`config.mk`:
```
export PLATFORM = ihp-sg13g2
export DESIGN_NAME = aes_ctr_sched
export DESIGN_NICKNAME = d
export VERILOG_FILES = /design/src/rtl/aes_ctr_pkg.sv /design/src/rtl/aes_ctr_sched_credit_counter.sv /design/src/rtl/aes_ctr_sched.sv
export SDC_FILE = /design/constraint.sdc
export NUM_CORES = 1
export LEC_CHECK = 0
export ABC_AREA = 1
export BUFFER_PORTS_ARGS = -buffer_cell sg13g2_buf_2
export CORE_MARGIN = 20
export CORE_UTILIZATION = 52
export CTS_BUF_LIST = sg13g2_buf_16
export DETAILED_ROUTE_END_ITERATION = 10
export PLACE_DENSITY = 0.82
export SKIP_CTS_REPAIR_TIMING = 1
export SLEW_MARGIN = 20
export SYNTH_ARGS = -nofsm -noshare
export SYNTH_HDL_FRONTEND = slang
export SYNTH_HIERARCHICAL = 1
export SYNTH_SLANG_ARGS = --single-unit
```
`constraint.sdc`:
```
create_clock -name clk -period 2.45 [get_ports clk]
set_clock_uncertainty 0.1 [all_clocks]
set_input_delay 0 -clock clk [delete_from_list [all_inputs] [get_ports clk]]
set_output_delay 0 -clock clk [all_outputs]
set_load 0.01 [all_outputs]
```
`src/rtl/aes_ctr_pkg.sv`:
```
// AES-256-CTR scheduler shared types.
// Block width, FSM encoding and counter-block increment helper.
package aes_ctr_pkg;

  localparam int BLOCK_W = 128;

  typedef enum logic [1:0] {
    IDLE   = 2'd0,
    KEYEXP = 2'd1,
    RUN    = 2'd2,
    DRAIN  = 2'd3
  } sched_state_t;

  // Only the low ctr_width bits count; the nonce part never carries.
  function automatic logic [BLOCK_W-1:0] ctr_inc(
    input logic [BLOCK_W-1:0] blk,
    input int                 ctr_width
  );
    logic [BLOCK_W-1:0] mask;
    mask = '0;
    for (int i = 0; i < BLOCK_W; i++)
      if (i < ctr_width) mask[i] = 1'b1;
    return (blk & ~mask) | ((blk + BLOCK_W'(1)) & mask);
  endfunction

endpackage

```
`src/rtl/aes_ctr_sched_credit_counter.sv`:
```
// Outstanding-block credit counter for the CTR scheduler.
// Counts issued-but-unretired blocks; flags returns with nothing outstanding.
module credit_counter #(
  parameter int MAX = 16,
  parameter int W   = $clog2(MAX + 1)
) (
  input  logic         clk,
  input  logic         rst,
  input  logic         inc,
  input  logic         dec,
  output logic [W-1:0] count,
  output logic         avail,
  output logic         underflow_err
);

  assign avail = count < W'(MAX);

  always_ff @(posedge clk) begin
    if (rst) begin
      count         <= '0;
      underflow_err <= 1'b0;
    end else begin
      if (dec && count == '0)
        underflow_err <= 1'b1;
      unique case ({inc, dec})
        2'b10:   count <= count + W'(1);
        2'b01:   if (count != '0) count <= count - W'(1);
        default: count <= count;
      endcase
    end
  end

endmodule

```
`src/rtl/aes_ctr_sched.sv`:
```
// AES-256-CTR message scheduler: optional rekey, then counter blocks
// streamed to the core under a bounded number of blocks in flight.
module aes_ctr_sched
  import aes_ctr_pkg::*;
#(
  parameter int MAX_OUTSTANDING = 16,
  parameter int CTR_WIDTH       = 32
) (
  input  logic               clk,
  input  logic               rst,
  input  logic               cfg_valid,
  output logic               cfg_ready,
  input  logic               cfg_rekey,
  input  logic [BLOCK_W-1:0] cfg_iv,
  input  logic [31:0]        cfg_nblocks,
  output logic               kexp_start,
  input  logic               kexp_done,
  output logic [BLOCK_W-1:0] m_ctr_tdata,
  output logic               m_ctr_tvalid,
  output logic               m_ctr_tlast,
  input  logic               m_ctr_tready,
  input  logic               blk_ret,
  output logic               busy,
  output logic               done,
  output logic               credit_err
);

  localparam int CW = $clog2(MAX_OUTSTANDING + 1);

  sched_state_t       state, state_n;
  logic [BLOCK_W-1:0] ctr;
  logic [31:0]        remaining;
  logic               done_q, done_n;
  logic               kstart_q, kstart_n;
  logic [CW-1:0]      outstanding;
  logic               avail;
  logic               accept;
  logic               hs;
  logic               drained;

  assign cfg_ready    = state == IDLE;
  assign busy         = state != IDLE;
  assign accept       = cfg_valid && cfg_ready;
  assign m_ctr_tvalid = (state == RUN) && avail;
  assign m_ctr_tlast  = (state == RUN) && (remaining == 32'd1);
  assign m_ctr_tdata  = ctr;
  assign hs           = m_ctr_tvalid && m_ctr_tready;
  assign done         = done_q;
  assign kexp_start   = kstart_q;

  // A return in this very cycle also empties the pipe.
  assign drained = (outstanding == '0) ||
                   (outstanding == CW'(1) && blk_ret);

  credit_counter #(
    .MAX (MAX_OUTSTANDING),
    .W   (CW)
  ) u_credit (
    .clk           (clk),
    .rst           (rst),
    .inc           (hs),
    .dec           (blk_ret),
    .count         (outstanding),
    .avail         (avail),
    .underflow_err (credit_err)
  );

  always_ff @(posedge clk) begin
    if (rst) begin
      state    <= IDLE;
      done_q   <= 1'b0;
      kstart_q <= 1'b0;
    end else begin
      state    <= state_n;
      done_q   <= done_n;
      kstart_q <= kstart_n;
    end
  end

  always_comb begin
    state_n  = state;
    done_n   = 1'b0;
    kstart_n = 1'b0;
    unique case (state)
      IDLE: begin
        if (accept) begin
          if (cfg_nblocks == 32'd0) begin
            done_n = 1'b1;
          end else if (cfg_rekey) begin
            state_n  = KEYEXP;
            kstart_n = 1'b1;
          end else begin
            state_n = RUN;
          end
        end
      end
      // kexp_done during the start pulse belongs to a stale expansion
      KEYEXP: if (kexp_done && !kstart_q) state_n = RUN;
      RUN:    if (hs && m_ctr_tlast) state_n = DRAIN;
      DRAIN: begin
        if (drained) begin
          state_n = IDLE;
          done_n  = 1'b1;
        end
      end
      default: state_n = IDLE;
    endcase
  end

  always_ff @(posedge clk) begin
    if (rst) begin
      ctr       <= '0;
      remaining <= '0;
    end else if (accept) begin
      ctr       <= cfg_iv;
      remaining <= cfg_nblocks;
    end else if (hs) begin
      ctr       <= ctr_inc(ctr, CTR_WIDTH);
      remaining <= remaining - 32'd1;
    end
  end

endmodule

```
`ihp-sg13g2_excerpts/config.mk`:
```
# From ihp-sg13g2/config.mk (excerpt)
# A value set with ?= is a default, which the design's own settings replace.
export DONT_USE_CELLS += \
sg13g2_lgcp_1 \
sg13g2_sighold \
sg13g2_slgcp_1 \
sg13g2_dfrbp_2
export IO_PLACER_V ?= Metal2
export IO_PLACER_H ?= Metal3
export MIN_ROUTING_LAYER    ?= Metal2
export MAX_ROUTING_LAYER    ?= Metal5
```
`ihp-sg13g2_excerpts/tech.lef`:
```
# From ihp-sg13g2/lef/sg13g2_tech.lef (excerpt)
LAYER Metal2
  TYPE ROUTING ;
  DIRECTION VERTICAL ;
  PITCH 0.48 ;
  WIDTH 0.20 ;
END Metal2
LAYER Metal3
  TYPE ROUTING ;
  DIRECTION HORIZONTAL ;
  PITCH 0.42 ;
  WIDTH 0.20 ;
END Metal3
LAYER Metal4
  TYPE ROUTING ;
  DIRECTION VERTICAL ;
  PITCH 0.48 ;
  WIDTH 0.20 ;
END Metal4
LAYER Metal5
  TYPE ROUTING ;
  DIRECTION HORIZONTAL ;
  PITCH 0.42 ;
  WIDTH 0.20 ;
END Metal5
# From ihp-sg13g2/lef/sg13g2_stdcell.lef (excerpt)
SITE CoreSite
  CLASS CORE ;
  SIZE 0.48 BY 3.78 ;
END CoreSite
```
`ihp-sg13g2_excerpts/setRC.tcl`:
```
# From ihp-sg13g2/setRC.tcl (excerpt)
# kohm/um and pF/um, for estimates until the routed wires are extracted.
set_layer_rc -layer Metal2 -resistance 2.53519E-03 -capacitance 1.69121E-04
set_layer_rc -layer Metal3 -resistance 1.54329E-03 -capacitance 1.82832E-04
set_layer_rc -layer Metal4 -resistance 6.31424E-04 -capacitance 1.66454E-04
set_layer_rc -layer Metal5 -resistance 6.84051E-04 -capacitance 8.57431E-05
set_wire_rc -signal -resistance 2.07259E-03 -capacitance 1.73072E-04
set_wire_rc -clock -resistance 2.48603E-03 -capacitance 1.44812E-04
```
`ihp-sg13g2_excerpts/cells.lib`:
```
/* Parts of the Liberty data used for synthesis and timing (excerpt, values as in the source).
   Cells: for some kinds of gate, the type with the most total area after synthesis of the first
   run. It also covers part of the worst setup path after synthesis of the first run. Some of that
   path's arcs have their delay table, with only the index points near the path's slews and loads.
   Further tables are examples, with their first few index points only. Other cells, attributes and
   tables are omitted. */
/* ihp-sg13g2/lib/sg13g2_stdcell_typ_1p20V_25C.lib */
library (sg13g2_stdcell_typ_1p20V_25C) {
  delay_model : table_lookup;
  capacitive_load_unit (1,pf);
  leakage_power_unit : "1pW";
  time_unit : "1ns";
  voltage_unit : "1V";
  input_threshold_pct_fall : 50;
  input_threshold_pct_rise : 50;
  nom_temperature : 25;
  nom_voltage : 1.2;
  output_threshold_pct_fall : 50;
  output_threshold_pct_rise : 50;
  slew_lower_threshold_pct_fall : 20;
  slew_lower_threshold_pct_rise : 20;
  slew_upper_threshold_pct_fall : 80;
  slew_upper_threshold_pct_rise : 80;
  operating_conditions (sg13g2_stdcell_typ_1p20V_25C) {
    process : 1;
    temperature : 25;
    voltage : 1.2;
  }
  power_lut_template (POWER_7x7ds1) {
    variable_1 : input_transition_time;
    variable_2 : total_output_net_capacitance;
  }
  lu_table_template (TIMING_DELAY_7x7ds1) {
    variable_1 : input_net_transition;
    variable_2 : total_output_net_capacitance;
  }
  power_lut_template (passive_POWER_7x1ds1) {
    variable_1 : input_transition_time;
  }
  cell (sg13g2_a21oi_1) {
    area : 9.072;
    cell_leakage_power : 114.477;
    pin (Y) {
      direction : "output";
      function : "!((A1*A2)+B1)";
      internal_power () {
        related_pin : "B1";
        rise_power (POWER_7x7ds1) {
          index_1 ("0.0186, 0.0966");
          index_2 ("0.001, 0.0234, 0.039");
          values ( \
            "0.00220478, 0.00264468, 0.0026041", \
            "0.00214634, 0.00240001, 0.00244723" \
          );
        }
      }
    }
    pin (A1) {
      direction : "input";
      capacitance : 0.00301392;
      rise_capacitance : 0.00298592;
      fall_capacitance : 0.00304192;
    }
    pin (A2) {
      direction : "input";
      capacitance : 0.00304949;
      rise_capacitance : 0.00309582;
      fall_capacitance : 0.00300316;
    }
    pin (B1) {
      direction : "input";
      capacitance : 0.00287829;
      rise_capacitance : 0.0029488;
      fall_capacitance : 0.00280779;
    }
  }
  cell (sg13g2_a21oi_2) {
    area : 14.5152;
    pin (Y) {
      direction : "output";
      function : "!((A1*A2)+B1)";
      timing () {
        related_pin : "A1";
        timing_sense : negative_unate;
        timing_type : combinational;
        cell_rise (TIMING_DELAY_7x7ds1) {
          index_1 ("0.0186, 0.0966");
          index_2 ("0.001, 0.0468, 0.078");
          values ( \
            "0.0426892, 0.17852, 0.269002", \
            "0.0672979, 0.210893, 0.301835" \
          );
        }
      }
    }
    pin (A1) {
      direction : "input";
      capacitance : 0.00581304;
      rise_capacitance : 0.00575811;
      fall_capacitance : 0.00586796;
    }
    pin (A2) {
      direction : "input";
      capacitance : 0.00608028;
      rise_capacitance : 0.00617136;
      fall_capacitance : 0.0059892;
    }
    pin (B1) {
      direction : "input";
      capacitance : 0.00564011;
      rise_capacitance : 0.00578165;
      fall_capacitance : 0.00549856;
    }
  }
  cell (sg13g2_dfrbpq_1) {
    area : 48.9888;
    cell_leakage_power : 510.516;
    pin (Q) {
      direction : "output";
      function : "IQ";
      timing () {
        related_pin : "CLK";
        timing_sense : non_unate;
        timing_type : rising_edge;
        cell_rise (TIMING_DELAY_7x7ds1) {
          index_1 ("0.0186, 0.0966");
          index_2 ("0.001, 0.0234");
          values ( \
            "0.156312, 0.221556", \
            "0.193883, 0.259702" \
          );
        }
      }
    }
    pin (CLK) {
      direction : "input";
      capacitance : 0.00276968;
      rise_capacitance : 0.00296935;
      fall_capacitance : 0.00253673;
      internal_power () {
        rise_power (passive_POWER_7x1ds1) {
          index_1 ("0.0186, 0.0966, 0.174");
          values ( \
            "0.0110468, 0.0106605, 0.0106869" \
          );
        }
      }
    }
    pin (D) {
      direction : "input";
      capacitance : 0.00141962;
      rise_capacitance : 0.00140953;
      fall_capacitance : 0.00142972;
    }
    pin (RESET_B) {
      direction : "input";
      capacitance : 0.00508666;
      rise_capacitance : 0.00509659;
      fall_capacitance : 0.00507838;
    }
    ff (IQ,IQN) {
      clear : "RESET_B'";
      clocked_on : "CLK";
      next_state : "D";
    }
  }
  cell (sg13g2_inv_1) {
    area : 5.4432;
    cell_leakage_power : 63.0032;
    pin (Y) {
      direction : "output";
      function : "!(A)";
    }
    pin (A) {
      direction : "input";
      capacitance : 0.00286745;
      rise_capacitance : 0.0029192;
      fall_capacitance : 0.00281571;
    }
  }
  cell (sg13g2_nand2_1) {
    area : 7.2576;
    cell_leakage_power : 81.2456;
    pin (Y) {
      direction : "output";
      function : "!(A*B)";
      timing () {
        related_pin : "A";
        timing_sense : negative_unate;
        timing_type : combinational;
        cell_rise (TIMING_DELAY_7x7ds1) {
          index_1 ("0.0966, 0.174, 0.3294");
          index_2 ("0.001, 0.0234");
          values ( \
            "0.0437056, 0.129513", \
            "0.0541793, 0.163308", \
            "0.0673349, 0.215685" \
          );
        }
      }
    }
    pin (A) {
      direction : "input";
      capacitance : 0.00288593;
      rise_capacitance : 0.00292764;
      fall_capacitance : 0.00284422;
    }
    pin (B) {
      direction : "input";
      capacitance : 0.00297812;
      rise_capacitance : 0.00309603;
      fall_capacitance : 0.0028602;
    }
  }
  cell (sg13g2_nand3_1) {
    area : 9.072;
    pin (Y) {
      direction : "output";
      function : "!(A*B*C)";
      timing () {
        related_pin : "A";
        timing_sense : negative_unate;
        timing_type : combinational;
        cell_fall (TIMING_DELAY_7x7ds1) {
          index_1 ("0.0186, 0.0966, 0.174, 0.3294");
          index_2 ("0.001, 0.0234");
          values ( \
            "0.0439296, 0.180243", \
            "0.0694206, 0.217081", \
            "0.0856332, 0.252329", \
            "0.108146, 0.311207" \
          );
        }
      }
    }
    pin (A) {
      direction : "input";
      capacitance : 0.00287977;
      rise_capacitance : 0.00291574;
      fall_capacitance : 0.0028438;
    }
    pin (B) {
      direction : "input";
      capacitance : 0.00300949;
      rise_capacitance : 0.00311491;
      fall_capacitance : 0.00290407;
    }
    pin (C) {
      direction : "input";
      capacitance : 0.00297917;
      rise_capacitance : 0.00310025;
      fall_capacitance : 0.00285809;
    }
  }
  cell (sg13g2_nand4_1) {
    area : 10.8864;
    pin (Y) {
      direction : "output";
      function : "!(A*B*C*D)";
      timing () {
        related_pin : "A";
        timing_sense : negative_unate;
        timing_type : combinational;
        cell_fall (TIMING_DELAY_7x7ds1) {
          index_1 ("0.0186, 0.0966, 0.174, 0.3294");
          index_2 ("0.001, 0.0234");
          values ( \
            "0.0571422, 0.23621", \
            "0.0832838, 0.269501", \
            "0.101703, 0.302745", \
            "0.128065, 0.362824" \
          );
        }
      }
    }
    pin (A) {
      direction : "input";
      capacitance : 0.00287103;
      rise_capacitance : 0.00290247;
      fall_capacitance : 0.00283958;
    }
    pin (B) {
      direction : "input";
      capacitance : 0.00301034;
      rise_capacitance : 0.00310698;
      fall_capacitance : 0.00291369;
    }
    pin (C) {
      direction : "input";
      capacitance : 0.00302907;
      rise_capacitance : 0.00313842;
      fall_capacitance : 0.00291972;
    }
    pin (D) {
      direction : "input";
      capacitance : 0.00299934;
      rise_capacitance : 0.00312127;
      fall_capacitance : 0.00287742;
    }
  }
  cell (sg13g2_nor3_2) {
    area : 16.3296;
    pin (Y) {
      direction : "output";
      function : "!(A+B+C)";
      timing () {
        related_pin : "C";
        timing_sense : negative_unate;
        timing_type : combinational;
        cell_rise (TIMING_DELAY_7x7ds1) {
          index_1 ("0.0966, 0.174, 0.3294");
          index_2 ("0.001, 0.0468");
          values ( \
            "0.0695274, 0.282839", \
            "0.0837911, 0.313448", \
            "0.103388, 0.372808" \
          );
        }
      }
    }
    pin (A) {
      direction : "input";
      capacitance : 0.00575969;
      rise_capacitance : 0.00569391;
      fall_capacitance : 0.00582547;
    }
    pin (B) {
      direction : "input";
      capacitance : 0.0057518;
      rise_capacitance : 0.00575015;
      fall_capacitance : 0.00575344;
    }
    pin (C) {
      direction : "input";
      capacitance : 0.00557185;
      rise_capacitance : 0.00574315;
      fall_capacitance : 0.00540054;
    }
  }
  cell (sg13g2_o21ai_1) {
    area : 9.072;
    cell_leakage_power : 126.64;
    pin (Y) {
      direction : "output";
      function : "!((A1+A2)*B1)";
    }
    pin (A1) {
      direction : "input";
      capacitance : 0.00337155;
      rise_capacitance : 0.00346418;
      fall_capacitance : 0.00327892;
    }
    pin (A2) {
      direction : "input";
      capacitance : 0.0033406;
      rise_capacitance : 0.00352754;
      fall_capacitance : 0.00315366;
    }
    pin (B1) {
      direction : "input";
      capacitance : 0.00320963;
      rise_capacitance : 0.00329962;
      fall_capacitance : 0.00311964;
    }
  }
}
```
After elaboration in Yosys (flattened, before gate mapping)
Index checks and enable logic that the tools add are counted.
{"block": "totals", "register_bits": 170, "elab_cells": 66, "output_inout_bits": 135, "inputBits": 167}
{"block": "op_classes", "reduce_logical": 20, "bitwise_logic": 3, "n_lt_le_gt_ge": 1, "mux": 18, "n_addsub": 4, "n_eq_ne": 13}
{"op": "128-bit 2-to-1 mux", "n": 2}
{"op": "128-bit by 32-bit OR with 128-bit output", "n": 1}
{"op": "32-bit 2-to-1 mux", "n": 2}
{"op": "32-bit by 1-bit adder with 32-bit output, second input constant", "n": 1}
{"op": "32-bit by 1-bit equality test with 1-bit output, second input constant", "n": 1}
{"op": "32-bit zero test", "n": 1}
{"op": "32-bit by 1-bit subtractor with 32-bit output, second input constant", "n": 1}
{"op": "2-bit 2-to-1 mux", "n": 6}
{"op": "5-bit case mux with 2 select lines", "n": 1}
{"op": "1-bit logical AND", "n": 8}
{"op": "2-bit case mux with 4 select lines", "n": 1}
{"op": "2-bit equality test, second input constant", "n": 3}
{"op": "2-bit by 1-bit inequality test with 1-bit output, second input constant", "n": 3}
{"op": "2-bit inequality test, second input constant", "n": 3}
{"op": "2-bit nonzero test", "n": 3}
{"op": "5-bit by 1-bit adder with 5-bit output, second input constant", "n": 1}
{"op": "5-bit by 1-bit equality test with 1-bit output, second input constant", "n": 1}
{"op": "5-bit zero test", "n": 1}
{"op": "5-bit < comparator, second input constant", "n": 1}
{"op": "5-bit 2-to-1 mux", "n": 1}
{"op": "5-bit AND reduction", "n": 1}
{"op": "5-bit nonzero test", "n": 1}
{"op": "5-bit by 1-bit subtractor with 5-bit output, second input constant", "n": 1}
{"op": "2-bit by 1-bit equality test with 1-bit output, second input constant", "n": 2}
{"op": "other kinds (8)", "n": 12}

Logic depth before layout (Yosys ltp)
Gate-level depths: netlist of the first run.
{"block": "depth", "word_depth": 6, "ltp_mapped": 25, "depth_no_buf": 24}

Modules after synthesis
The synthesis of the first run kept the hierarchy.
{"mod": "aes_ctr_sched", "cells_per_inst": 976, "seq_area_each_um2": 8034.2, "n_inst": 1, "area_each_um2": 14865.8}
{"mod": "credit_counter", "cells_per_inst": 56, "seq_area_each_um2": 293.9, "n_inst": 1, "area_each_um2": 745.7}

Worst setup path after synthesis of the first run
No wires, ideal clock.
{"block": "synth_path", "path_type": "reg-to-reg", "from": "reg ctr[0], in the netlist m_ctr_tdata[0]", "to": "reg ctr[30], in the netlist m_ctr_tdata[30]", "path_slack_ns": 0.414, "stages_incl_launch_ff": 13, "required_time_ns": 2.226, "arrival_time_ns": 1.812, "n_path_buf": 0, "period_less_slack_ns": 2.036, "setup_time_ns": 0.124, "cell_sequence": "dfrbpq_1 nand3_1 nor3_2 nand4_1 nor3_2 nand4_1 nor3_2 nand4_1 nor3_2 nand4_1 nand2_1 nand3_1 a21oi_2"}
{"block": "synth_between", "elab_chain_cells": 4}
{"item": "from (decl)", "line_no": "aes_ctr_sched.sv:31", "rtl": "logic [BLOCK_W-1:0] ctr;"}
{"item": "from (signal assigned)", "line_no": "aes_ctr_sched.sv:115", "rtl": "ctr <= cfg_iv;"}
{"item": "from (signal assigned)", "line_no": "aes_ctr_sched.sv:118", "rtl": "ctr <= ctr_inc(ctr, CTR_WIDTH);"}
{"item": "32-bit by 1-bit adder with 32-bit output", "line_no": "aes_ctr_pkg.sv:23", "rtl": "return (blk & ~mask) | ((blk + BLOCK_W'(1)) & mask);"}
{"item": "128-bit by 32-bit OR with 128-bit output", "line_no": "aes_ctr_pkg.sv:23"}
{"item": "128-bit 2-to-1 mux", "line_no": "aes_ctr_sched.sv:117", "rtl": "end else if (hs) begin"}
{"item": "128-bit 2-to-1 mux", "line_no": "aes_ctr_sched.sv:114", "rtl": "end else if (accept) begin"}
Every way passes these cells. The select of a mux whose other input is x is not followed.
A chain may end at the register's enable or synchronous reset.

Worst setup path after layout of the first run
{"block": "layout_path", "from": "reg ctr[1], in the netlist m_ctr_tdata[1]", "to": "reg ctr[30], in the netlist m_ctr_tdata[30]"}
The elaborated chain is that of the path after synthesis.

Use of the excerpt's cells after synthesis of the first run
{"lib_cell": "dfrbpq_1", "n": 170, "area_um2": 8328.1}
{"lib_cell": "a21oi_1", "n": 170, "area_um2": 1542.2}
{"lib_cell": "o21ai_1", "n": 140, "area_um2": 1270.1}
{"lib_cell": "inv_1", "n": 155, "area_um2": 843.7}
{"lib_cell": "nand2_1", "n": 78, "area_um2": 566.1}
{"lib_cell": "nand3_1", "n": 46, "area_um2": 417.3}
{"lib_cell": "nand4_1", "n": 10, "area_um2": 108.9}
{"lib_cell": "nor3_2", "n": 5, "area_um2": 81.6}
{"lib_cell": "a21oi_2", "n": 3, "area_um2": 43.5}
{"lib_cell": "other types (22)", "n": 255, "area_um2": 2409.9}
{"lib_cell": "all cells", "n": 1032, "area_um2": 15611.5}

Worst setup path after synthesis of the first run, arc by arc
No wires, ideal clock.
{"block": "synth_path_start", "path_type": "reg-to-reg", "launch_clock_arrival_ns": 0.0000}
{"lib_cell": "dfrbpq_1", "pins": "CLK to Q", "edge_in_out": "rise to rise", "input_slew_ns": 0.0000, "fanout": 5, "output_load_pF": 0.0220, "arc_delay_ns": 0.2082, "t_out_ns": 0.2082}
{"lib_cell": "nand3_1", "pins": "A to Y", "edge_in_out": "rise to fall", "input_slew_ns": 0.0976, "fanout": 4, "output_load_pF": 0.0142, "arc_delay_ns": 0.1566, "t_out_ns": 0.3649}
{"lib_cell": "nor3_2", "pins": "C to Y", "edge_in_out": "fall to rise", "input_slew_ns": 0.1457, "fanout": 3, "output_load_pF": 0.0083, "arc_delay_ns": 0.1142, "t_out_ns": 0.4790}
{"lib_cell": "nand4_1", "pins": "A to Y", "edge_in_out": "rise to fall", "input_slew_ns": 0.1059, "fanout": 3, "output_load_pF": 0.0114, "arc_delay_ns": 0.1728, "t_out_ns": 0.6518}
{"lib_cell": "nor3_2", "pins": "C to Y", "edge_in_out": "fall to rise", "input_slew_ns": 0.1670, "fanout": 2, "output_load_pF": 0.0058, "arc_delay_ns": 0.1065, "t_out_ns": 0.7584}
{"lib_cell": "nand4_1", "pins": "A to Y", "edge_in_out": "rise to fall", "input_slew_ns": 0.0950, "fanout": 5, "output_load_pF": 0.0168, "arc_delay_ns": 0.2143, "t_out_ns": 0.9727}
{"lib_cell": "nor3_2", "pins": "C to Y", "edge_in_out": "fall to rise", "input_slew_ns": 0.2195, "fanout": 2, "output_load_pF": 0.0058, "arc_delay_ns": 0.1149, "t_out_ns": 1.0876}
{"lib_cell": "nand4_1", "pins": "A to Y", "edge_in_out": "rise to fall", "input_slew_ns": 0.1021, "fanout": 4, "output_load_pF": 0.0140, "arc_delay_ns": 0.1932, "t_out_ns": 1.2808}
{"lib_cell": "nor3_2", "pins": "C to Y", "edge_in_out": "fall to rise", "input_slew_ns": 0.1921, "fanout": 7, "output_load_pF": 0.0204, "arc_delay_ns": 0.1854, "t_out_ns": 1.4662}
{"lib_cell": "nand4_1", "pins": "A to Y", "edge_in_out": "rise to fall", "input_slew_ns": 0.1810, "fanout": 2, "output_load_pF": 0.0058, "arc_delay_ns": 0.1458, "t_out_ns": 1.6120}
{"lib_cell": "nand2_1", "pins": "A to Y", "edge_in_out": "fall to rise", "input_slew_ns": 0.1232, "fanout": 1, "output_load_pF": 0.0029, "arc_delay_ns": 0.0553, "t_out_ns": 1.6673}
{"lib_cell": "nand3_1", "pins": "A to Y", "edge_in_out": "rise to fall", "input_slew_ns": 0.0429, "fanout": 1, "output_load_pF": 0.0059, "arc_delay_ns": 0.0823, "t_out_ns": 1.7496}
{"lib_cell": "a21oi_2", "pins": "A1 to Y", "edge_in_out": "fall to rise", "input_slew_ns": 0.0761, "fanout": 1, "output_load_pF": 0.0014, "arc_delay_ns": 0.0621, "t_out_ns": 1.8117}
{"block": "synth_capture", "arrival_time_ns": 1.8117, "required_time_ns": 2.2256, "path_slack_ns": 0.4138}

==> summary.txt, run 1 <==
STA
  • Final worst path period share: 101%
  • Relative slew slack: between 80 and 90%
  • Fin Setup TNS: -0.0245 ns
  • Setup violations, final: 1
  • Crit path time final: between 2 and 2.5 ns
  • Worst slew pin tran: 0.419 ns
  • Min setup slack post-route: -0.0245 ns
  • Max-fanout violation count: 1
  • Fmax: 404 MHz
  • Fin Hold WS: -0.0142 ns
  • Hold Vio Cnt, Final: 2
  • Slew Limit Fails: 0

Synthesis
  • Sequential area share after synthesis: roughly 53%
  • Register bit total from synthesis: 170
  • Top post-synthesis cells by area: dfrbpq_1, a21oi_1, o21ai_1
  • Simple-Gate Fraction of Synth Area: between 10% and 20%
  • Syn avg cell area: 15.1 um^2
  • Post-synthesis xor/xnor area fraction: 1.21%
  • Share of the synthesized area in the top cell type: around 53%
  • Post-synthesis compound-gate area fraction: around 22%
  • Leading area contributor after synthesis: dfrbpq_1
  • Cell Area, Synth: 0.0156 mm^2
  • Syn. warnings: 4
  • Multiplexer share of the synthesized area: 0%
  • Main combinational cell family by area after synthesis: compound AO/OA/AOI/OAI gates
  • Cells after Synth: ~1000
  • Synth unique cells: 31
  • Top post-synthesis cells by count: a21oi_1, dfrbpq_1, inv_1
  • Ys flop type: dfrbpq_1

Power and ir drop
  • PD cells: between 400 and 500 mW/mm^2
  • Pleak: 542 nW
  • Internal power: roughly 8.8 mW
  • Switching Fraction: roughly 28%
  • Seq pwr share: 41.4%
  • P_sw: 3.37 mW
  • VDD IR max: 9310 uV
  • Clock Power Share: 33.3%
  • Comb pwr share: 25.3%
  • Total power: 12.2 mW

Drt
  • Metal3 routed WL: 20100 um
  • Initial DRC Count: 955
  • WL per Instance: 30.6 um
  • Via count: between 10000 and 15000
  • DRC violations left: 0
  • First-pass DRT Iterations: 5
  • DR WL Metal4: ~5700 um
  • Antenna-violating nets left: 0
  • Total wire length: 54600 um
  • Via density: roughly 6
  • Metal2 wire length: 28700 um

Floorplan
  • N_taps: 0
  • Die Y: 213 um
  • Starting Density: 53.1%
  • Die X: roughly 210 um
  • Full die area: 0.0455 mm^2
  • Row count: 45
  • Ports: 302
  • Core Area: between 0.02 and 0.03 mm^2

CTS
  • CTS Buf Count: just under 50
  • Clock root cell: buf_16
  • H-tree levels: 5
  • Clk pin slew, worst setup/hold paths: 0.02 ns
  • Clock Sinks: 170
  • Worst-Skew Late Latency: 0.29 ns
  • Max clock buf depth: 3
  • TritonCTS clock tree: done

Global routing
  • Pin count of the biggest net entering global routing: 17
  • Remaining Overflow, GRT: 0
  • First-pass GRT wire length: between 60000 and 70000 um
  • Initial antenna violation count: 0
  • GRT Util Overall: 11.7%
  • Vias in the first global route: 8409

Worst setup path
  • Crit-path max FO: 6
  • CP endpoint: m_ctr_tdata[30]$_SDFFE_PP0P_
  • CP endpoint kind: register
  • Reg-to-Reg End: m_ctr_tdata[30]$_SDFFE_PP0P_
  • CP required: roughly 2.5 ns
  • Reg-to-reg startpoint: m_ctr_tdata[1]$_SDFFE_PP0P_
  • Startpoint types: register
  • Worst Setup SP: m_ctr_tdata[1]$_SDFFE_PP0P_
  • Crit path DAT: 2.53 ns
  • Worst Setup Path Type: register to register
  • Flop-to-flop setup slack: -0.02 ns
  • R2R cell count: 14

Cells and area
  • Layout area overhead: 60.0%
  • Fillers: 914
  • Finished Layout Cells: 1785
  • Share of cells above drive strength 1: 21.9%
  • Post-layout nets: 1944
  • ANT cells: 0

Worst hold path
  • Worst min path class: input port to register

Job
  • Max-Cap Viols: 0

Status
  • Outcome: finished with violations
  • Violated checks: hold timing, fanout limit, setup timing

Place
  • IO Port Bufs: 301
  • GP Congestion: 0.570
  • Placed Cells: roughly 1500
  • DPL Wire Length: 32300 um
-- power groups by stage --
stage / clock network (mW) / registers (mW) / logic [mW]
global placement: 0 / 5.00 / 2.51
global route: 4.20 / 5.10 / 3.34
finish: 4.07 / 5.06 / 3.09
detailed placement: 0 / 5.02 / 2.58
floorplan: 0 / 5.04 / 1.51
CTS: 4.01 / 5.00 / 2.61
-- per-layer routing --
metal	share of wire [%]	GRT usage [%]
Metal5	0.13	0
Metal2	53	31.4
Metal3	37	17.0
Metal4	11	0.0785
-- worst min path at each step --
stage | startpoint | end | cells past startpoint
2_1_floorplan | rst | u_credit/underflow_err$_SDFFE_PP0P_ | 1
3_3_place_gp | rst | remaining[7]$_SDFFE_PP0P_ | 2
3_5_place_dp | rst | remaining[7]$_SDFFE_PP0P_ | 2
4_1_cts | rst | remaining[7]$_SDFFE_PP0P_ | 2
5_1_grt | cfg_nblocks[30] | remaining[30]$_SDFFE_PP0P_ | 4
6_report | cfg_nblocks[30] | remaining[30]$_SDFFE_PP0P_ | 4
-- flip-flops by register name, summed over array words and instances, names as in the netlist --
| name | cells |
|---|---|
| state | 2 |
| remaining | 32 |
| m_ctr_tdata | 128 |
| done | 1 |
| u_credit/underflow_err | 1 |
| kexp_start | 1 |
| u_credit/count | 5 |
-- worst max-delay path, cell delays in order (launching register included) --
cell and delay (ns):
dfrbpq_1 0.20, nand3_1 0.18, nor3_2 0.14, nand4_1 0.24, nor3_2 0.13, nand4_1 0.24
nor3_2 0.15, nand4_1 0.15, buf_4 0.12, nor3_2 0.08, buf_2 0.13, nand4_1 0.20
nand2_1 0.07, nand3_1 0.11, a21oi_2 0.10
-- cells in the final DEF, fill, tap and decap left out, types with 11 or more instances in the layout --
master / n
tiehi: 170
o21ai_1: 140
dfrbpq_1: 168
buf_1: 120
nor2_2: 11
nor2_1: 37
nor4_1: 17
a21oi_1: 170
nand3_1: 46
nand2_1: 78
nor3_1: 11
buf_2: 305
dlygate4sd3_1: 164
inv_1: 165
a22oi_1: 37
buf_16: 49
nand2b_1: 22
-- logic make-up after synthesis --
| kind of cell | count (synthesis) |
|---|---|
| AOI/OAI and AO/OA | 361 |
| and+or+nand+nor | 262 |
| buffers and inverters | 224 |
| DFF | 170 |
| xor gates and xnor gates | 13 |
| other | 2 |
-- area by class of cell --
class / instances / area, um^2 / area share [%]
Clock buffer: 49 / 2220 / 8.90
Clock inverter: 10 / 54.4 / 0.218
Multi-Input combinational cell: 636 / 5910 / 23.6
Sequential cell: 170 / 8330 / 33.4
Tie cell: 170 / 1230 / 4.94
Timing Repair Buffer: 591 / 6350 / 25.4
Inverter: 159 / 876 / 3.51
-- through the flow --
step | instance area [um^2] | setup WS (ns) | util [%] | hold WS [ns]
after floorplan | 16800 | 0.414 | - | -0.0473
after global placement | 19700 | 0.274 | 67.2 | 0.0720
after detailed placement | 19700 | 0.103 | 67.2 | 0.0739
after CTS | 22000 | 0.0892 | 74.9 | -0.234
after global routing | 25000 | -0.195 | 85.0 | -0.0134
final | 25000 | -0.0245 | 85.0 | -0.0142
(Power assumes the default switching activity.)
==> run 2: changes to the inputs <==
Settings changed: SYNTH_HIERARCHICAL 1 to unset.
==> run 2 against run 1 <==
- the run ends with fanout limit, setup timing unresolved
- clock power about the same
- worst hold slack improved by 0.10 ns
- final cell count increased by 2.1%
==> summary.txt, run 2 <==
Cells and area
  • Commonest cells after routing, fill and taps aside: buf_2, inv_1, tiehi (was buf_2, a21oi_1, tiehi)
  • Layout area overhead: 60.7% (was 60.0%)
  • Finished Layout Cells: 1822 (was 1785)
  • ANT cells: 0 (unchanged)
  • Most common cell after layout, fill and taps aside: buf_2 (unchanged)
  • Share of cells above drive strength 1: 22.3% (was 21.9%)
  • Post-route cell area: 0.0254 mm^2 (was 0.0250 mm^2)
  • Post-layout nets: 1981 (was 1944)
  • Number of flip-flops in the largest register: 128 (unchanged)
  • Post-layout utilization of the core: 85.9% (was 85.0%)

CTS
  • Clk pin slew, worst setup/hold paths: 0.02 ns (about the same)
  • Clock root cell: buf_16 (unchanged)
  • TritonCTS clock tree: done (unchanged)
  • Max clock buf depth: 3 (unchanged)
  • H-tree levels: 5 (unchanged)
  • CTS Buf Count: 49 (unchanged)
  • Worst-Skew Late Latency: 0.29 ns (about the same)
  • Clock Sinks: 170 (unchanged)

Place
  • Placed Cells: 1547 (was 1527)
  • IO Port Bufs: 301 (unchanged)
  • DPL Wire Length: 33400 um (was 32300 um)
  • Placed Area: 0.0200 mm^2 (was 0.0197 mm^2)
  • Placement Setup Slack: 0.00708 ns (was 0.103 ns)
  • GP Congestion: 0.571 (was 0.570)

Status
  • Violated checks: fanout limit, setup timing (was hold timing, fanout limit, setup timing)
  • Outcome: finished with violations (unchanged)

Global routing
  • First-pass GRT wire length: 66800 um (was 60500 um)
  • Routing usage on Metal2: 31.9% (was 31.4%)
  • GR Util Metal3: 20.2% (was 17.0%)
  • Grt Metal4 use: 0.428% (was 0.0785%)
  • Vias in the first global route: 9087 (was 8409)
  • Global route hottest layer: Metal2 (unchanged)
  • Remaining Overflow, GRT: 0 (unchanged)
  • GRT Util Overall: 12.8% (was 11.7%)
  • Initial antenna violation count: 0 (unchanged)
  • Pin count of the biggest net entering global routing: 17 (unchanged)

Worst setup path
  • Crit path DAT: 2.63 ns (was 2.53 ns)
  • CP required: 2.50 ns (about the same)
  • CP endpoint: m_ctr_tdata[30]$_SDFFE_PP0P_ (unchanged)
  • Flop-to-flop setup slack: -0.13 ns (was -0.02 ns)
  • Reg-to-Reg End: m_ctr_tdata[30]$_SDFFE_PP0P_ (unchanged)
  • R2R cell count: 17 (was 14)
  • Crit-path max FO: 4 (was 6)
  • CP endpoint kind: register (unchanged)
  • Worst Setup SP: m_ctr_tdata[1]$_SDFFE_PP0P_ (unchanged)
  • Reg-to-reg startpoint: m_ctr_tdata[1]$_SDFFE_PP0P_ (unchanged)
  • Worst Setup Path Type: register to register (unchanged)
  • Startpoint types: register (unchanged)

Power and ir drop
  • Total power: 12.8 mW (was 12.2 mW)
  • VDD IR max: 16900 uV (was 9310 uV)
  • PD cells: 503 mW/mm^2 (was 489 mW/mm^2)
  • Pleak: 538 nW (was 542 nW)

STA
  • Fin Hold WS: 0.0864 ns (was -0.0142 ns)
  • RSZ-0062 raised after global routing: yes
  • Min setup slack post-route: -0.135 ns (was -0.0245 ns)
  • Relative slew slack: 87.1% (was 83.3%)
  • Fin Setup TNS: -0.427 ns (was -0.0245 ns)
  • Worst slew pin tran: 0.323 ns (was 0.419 ns)
  • Fmax: 387 MHz (was 404 MHz)
  • Setup violations, final: 7 (was 1)
  • Final worst path period share: 105% (was 101%)
  • Slew Limit Fails: 0 (unchanged)
  • Crit path time final: 2.58 ns (was 2.47 ns)
  • Max-fanout violation count: 1 (unchanged)
  • Hold Vio Cnt, Final: 0 (was 2)

Synthesis
  • Register bit total from synthesis: 170 (unchanged)
  • Cells after Synth: 1046 (was 1032)
  • Synth unique cells: 34 (was 31)
  • Leading area contributor after synthesis: dfrbpq_1 (unchanged)
  • Top post-synthesis cells by count: inv_1, dfrbpq_1, a21oi_1 (was a21oi_1, dfrbpq_1, inv_1)
  • Count leader, synth: inv_1
  • Ys flop type: dfrbpq_1 (unchanged)
  • Syn avg cell area: 15.1 um^2 (about the same)
  • Share of the synthesized area in the top cell type: 52.7% (was 53.3%)
  • Syn. warnings: 1 (was 4)
  • Sequential area share after synthesis: 52.7% (was 53.3%)
  • Cell Area, Synth: 0.0158 mm^2 (was 0.0156 mm^2)
  • Top post-synthesis cells by area: dfrbpq_1, a21oi_1, o21ai_1 (unchanged)

Floorplan
  • Starting Density: 53.5% (was 53.1%)
  • Full die area: 0.0459 mm^2 (was 0.0455 mm^2)
  • Die Y: 214 um (was 213 um)
  • N_taps: 0 (unchanged)
  • Die X: 214 um (was 213 um)
  • Row count: 45 (unchanged)
  • Core Area: 0.0296 mm^2 (was 0.0294 mm^2)
  • Ports: 302 (unchanged)

Drt
  • Via density: 6.29 (was 6.09)
  • Antenna-violating nets left: 0 (unchanged)
  • Initial DRC Count: 1222 (was 955)
  • DRC violations left: 0 (unchanged)
  • WL per Instance: 32.3 um (was 30.6 um)
  • Total wire length: 58800 um (was 54600 um)
  • First-pass DRT Iterations: 5 (unchanged)
  • Via count: 11500 (was 10900)

Worst hold path
  • Worst min path class: input port to register (unchanged)

Job
  • Max-Cap Viols: 0 (unchanged)
-- run 2: cell types whose count changed after synthesis, moves of 6 or more --
cell	before	now
a21oi_1	170	163
nand3_1	46	30
xnor2_1	10	3
nor2b_1	9	3
o21ai_1	140	158
nor3_2	5	15
inv_1	155	180
nand2b_1	22	8
a22oi_1	37	8
a221oi_1	4	30
-- run 2: worst max-delay path, cell delays in order (launching register included) --
cell and delay, ns:
dfrbpq_2 0.20, nand2_2 0.07, nor3_2 0.14, nand4_1 0.18, nor3_2 0.14, nand4_1 0.16, nor3_2 0.14, nand4_1 0.19
nor3_2 0.17, nand3_1 0.14, nor3_2 0.12, nand3_1 0.16, nor3_2 0.15, buf_1 0.10, nand3_1 0.08, nand2_1 0.05
nand2_1 0.06, a21oi_1 0.09
-- run 2: cell type report --
cell class,instances,area (um^2)
fill,874,4170
multi-input combinational,626,6010
sequential,170,8340
clock buffer,49,2220
inverter,182,996
clock inverter,10,54.4
tie,170,1230
timing repair buffer,615,6540
-- run 2: routing by layer --
metal | up-vias | routed length (um)
Metal1 | 5041 | -
Metal2 | 5399 | 27100
Metal3 | 994 | 24400
Metal4 | 28 | 7070
Metal5 | - | 217
-- run 2: how the worst min path moves through the flow --
stage	slack [ns]	cells past startpoint	to	start
floorplan	-0.0007	2	kexp_start$_SDFF_PP0_	cfg_rekey
global placement	0.08	3	kexp_start$_SDFF_PP0_	cfg_rekey
detailed placement	0.09	3	kexp_start$_SDFF_PP0_	cfg_rekey
CTS	-0.23	3	kexp_start$_SDFF_PP0_	cfg_rekey
global route	0.10	5	u_credit.count[0]$_SDFFE_PP0P_	m_ctr_tready
finish	0.09	5	u_credit.count[0]$_SDFFE_PP0P_	m_ctr_tready
-- run 2: cells by family (layout without fill, tap and decap cells) --
family / after synthesis / in the layout / synth area share [%]
flops: 170 / 170 / 52.7
xor+xnor: 7 / 7 / 0.643
compound gates: 374 / 374 / 23.0
mux: 1 / 1 / 0.115
other cells: 1 / 170 / 0.0459
buf+inv: 249 / 856 / 9.43
simple gates: 244 / 244 / 14.1
-- run 2: report_power, final --
| part | switching [mW] | internal [mW] | total (mW) |
|---|---|---|---|
| logic | 2.04 | 1.30 | 3.34 |
| registers | 0.447 | 4.90 | 5.34 |
| clock network | 1.17 | 2.91 | 4.08 |
| total | 3.66 | 9.11 | 12.8 |
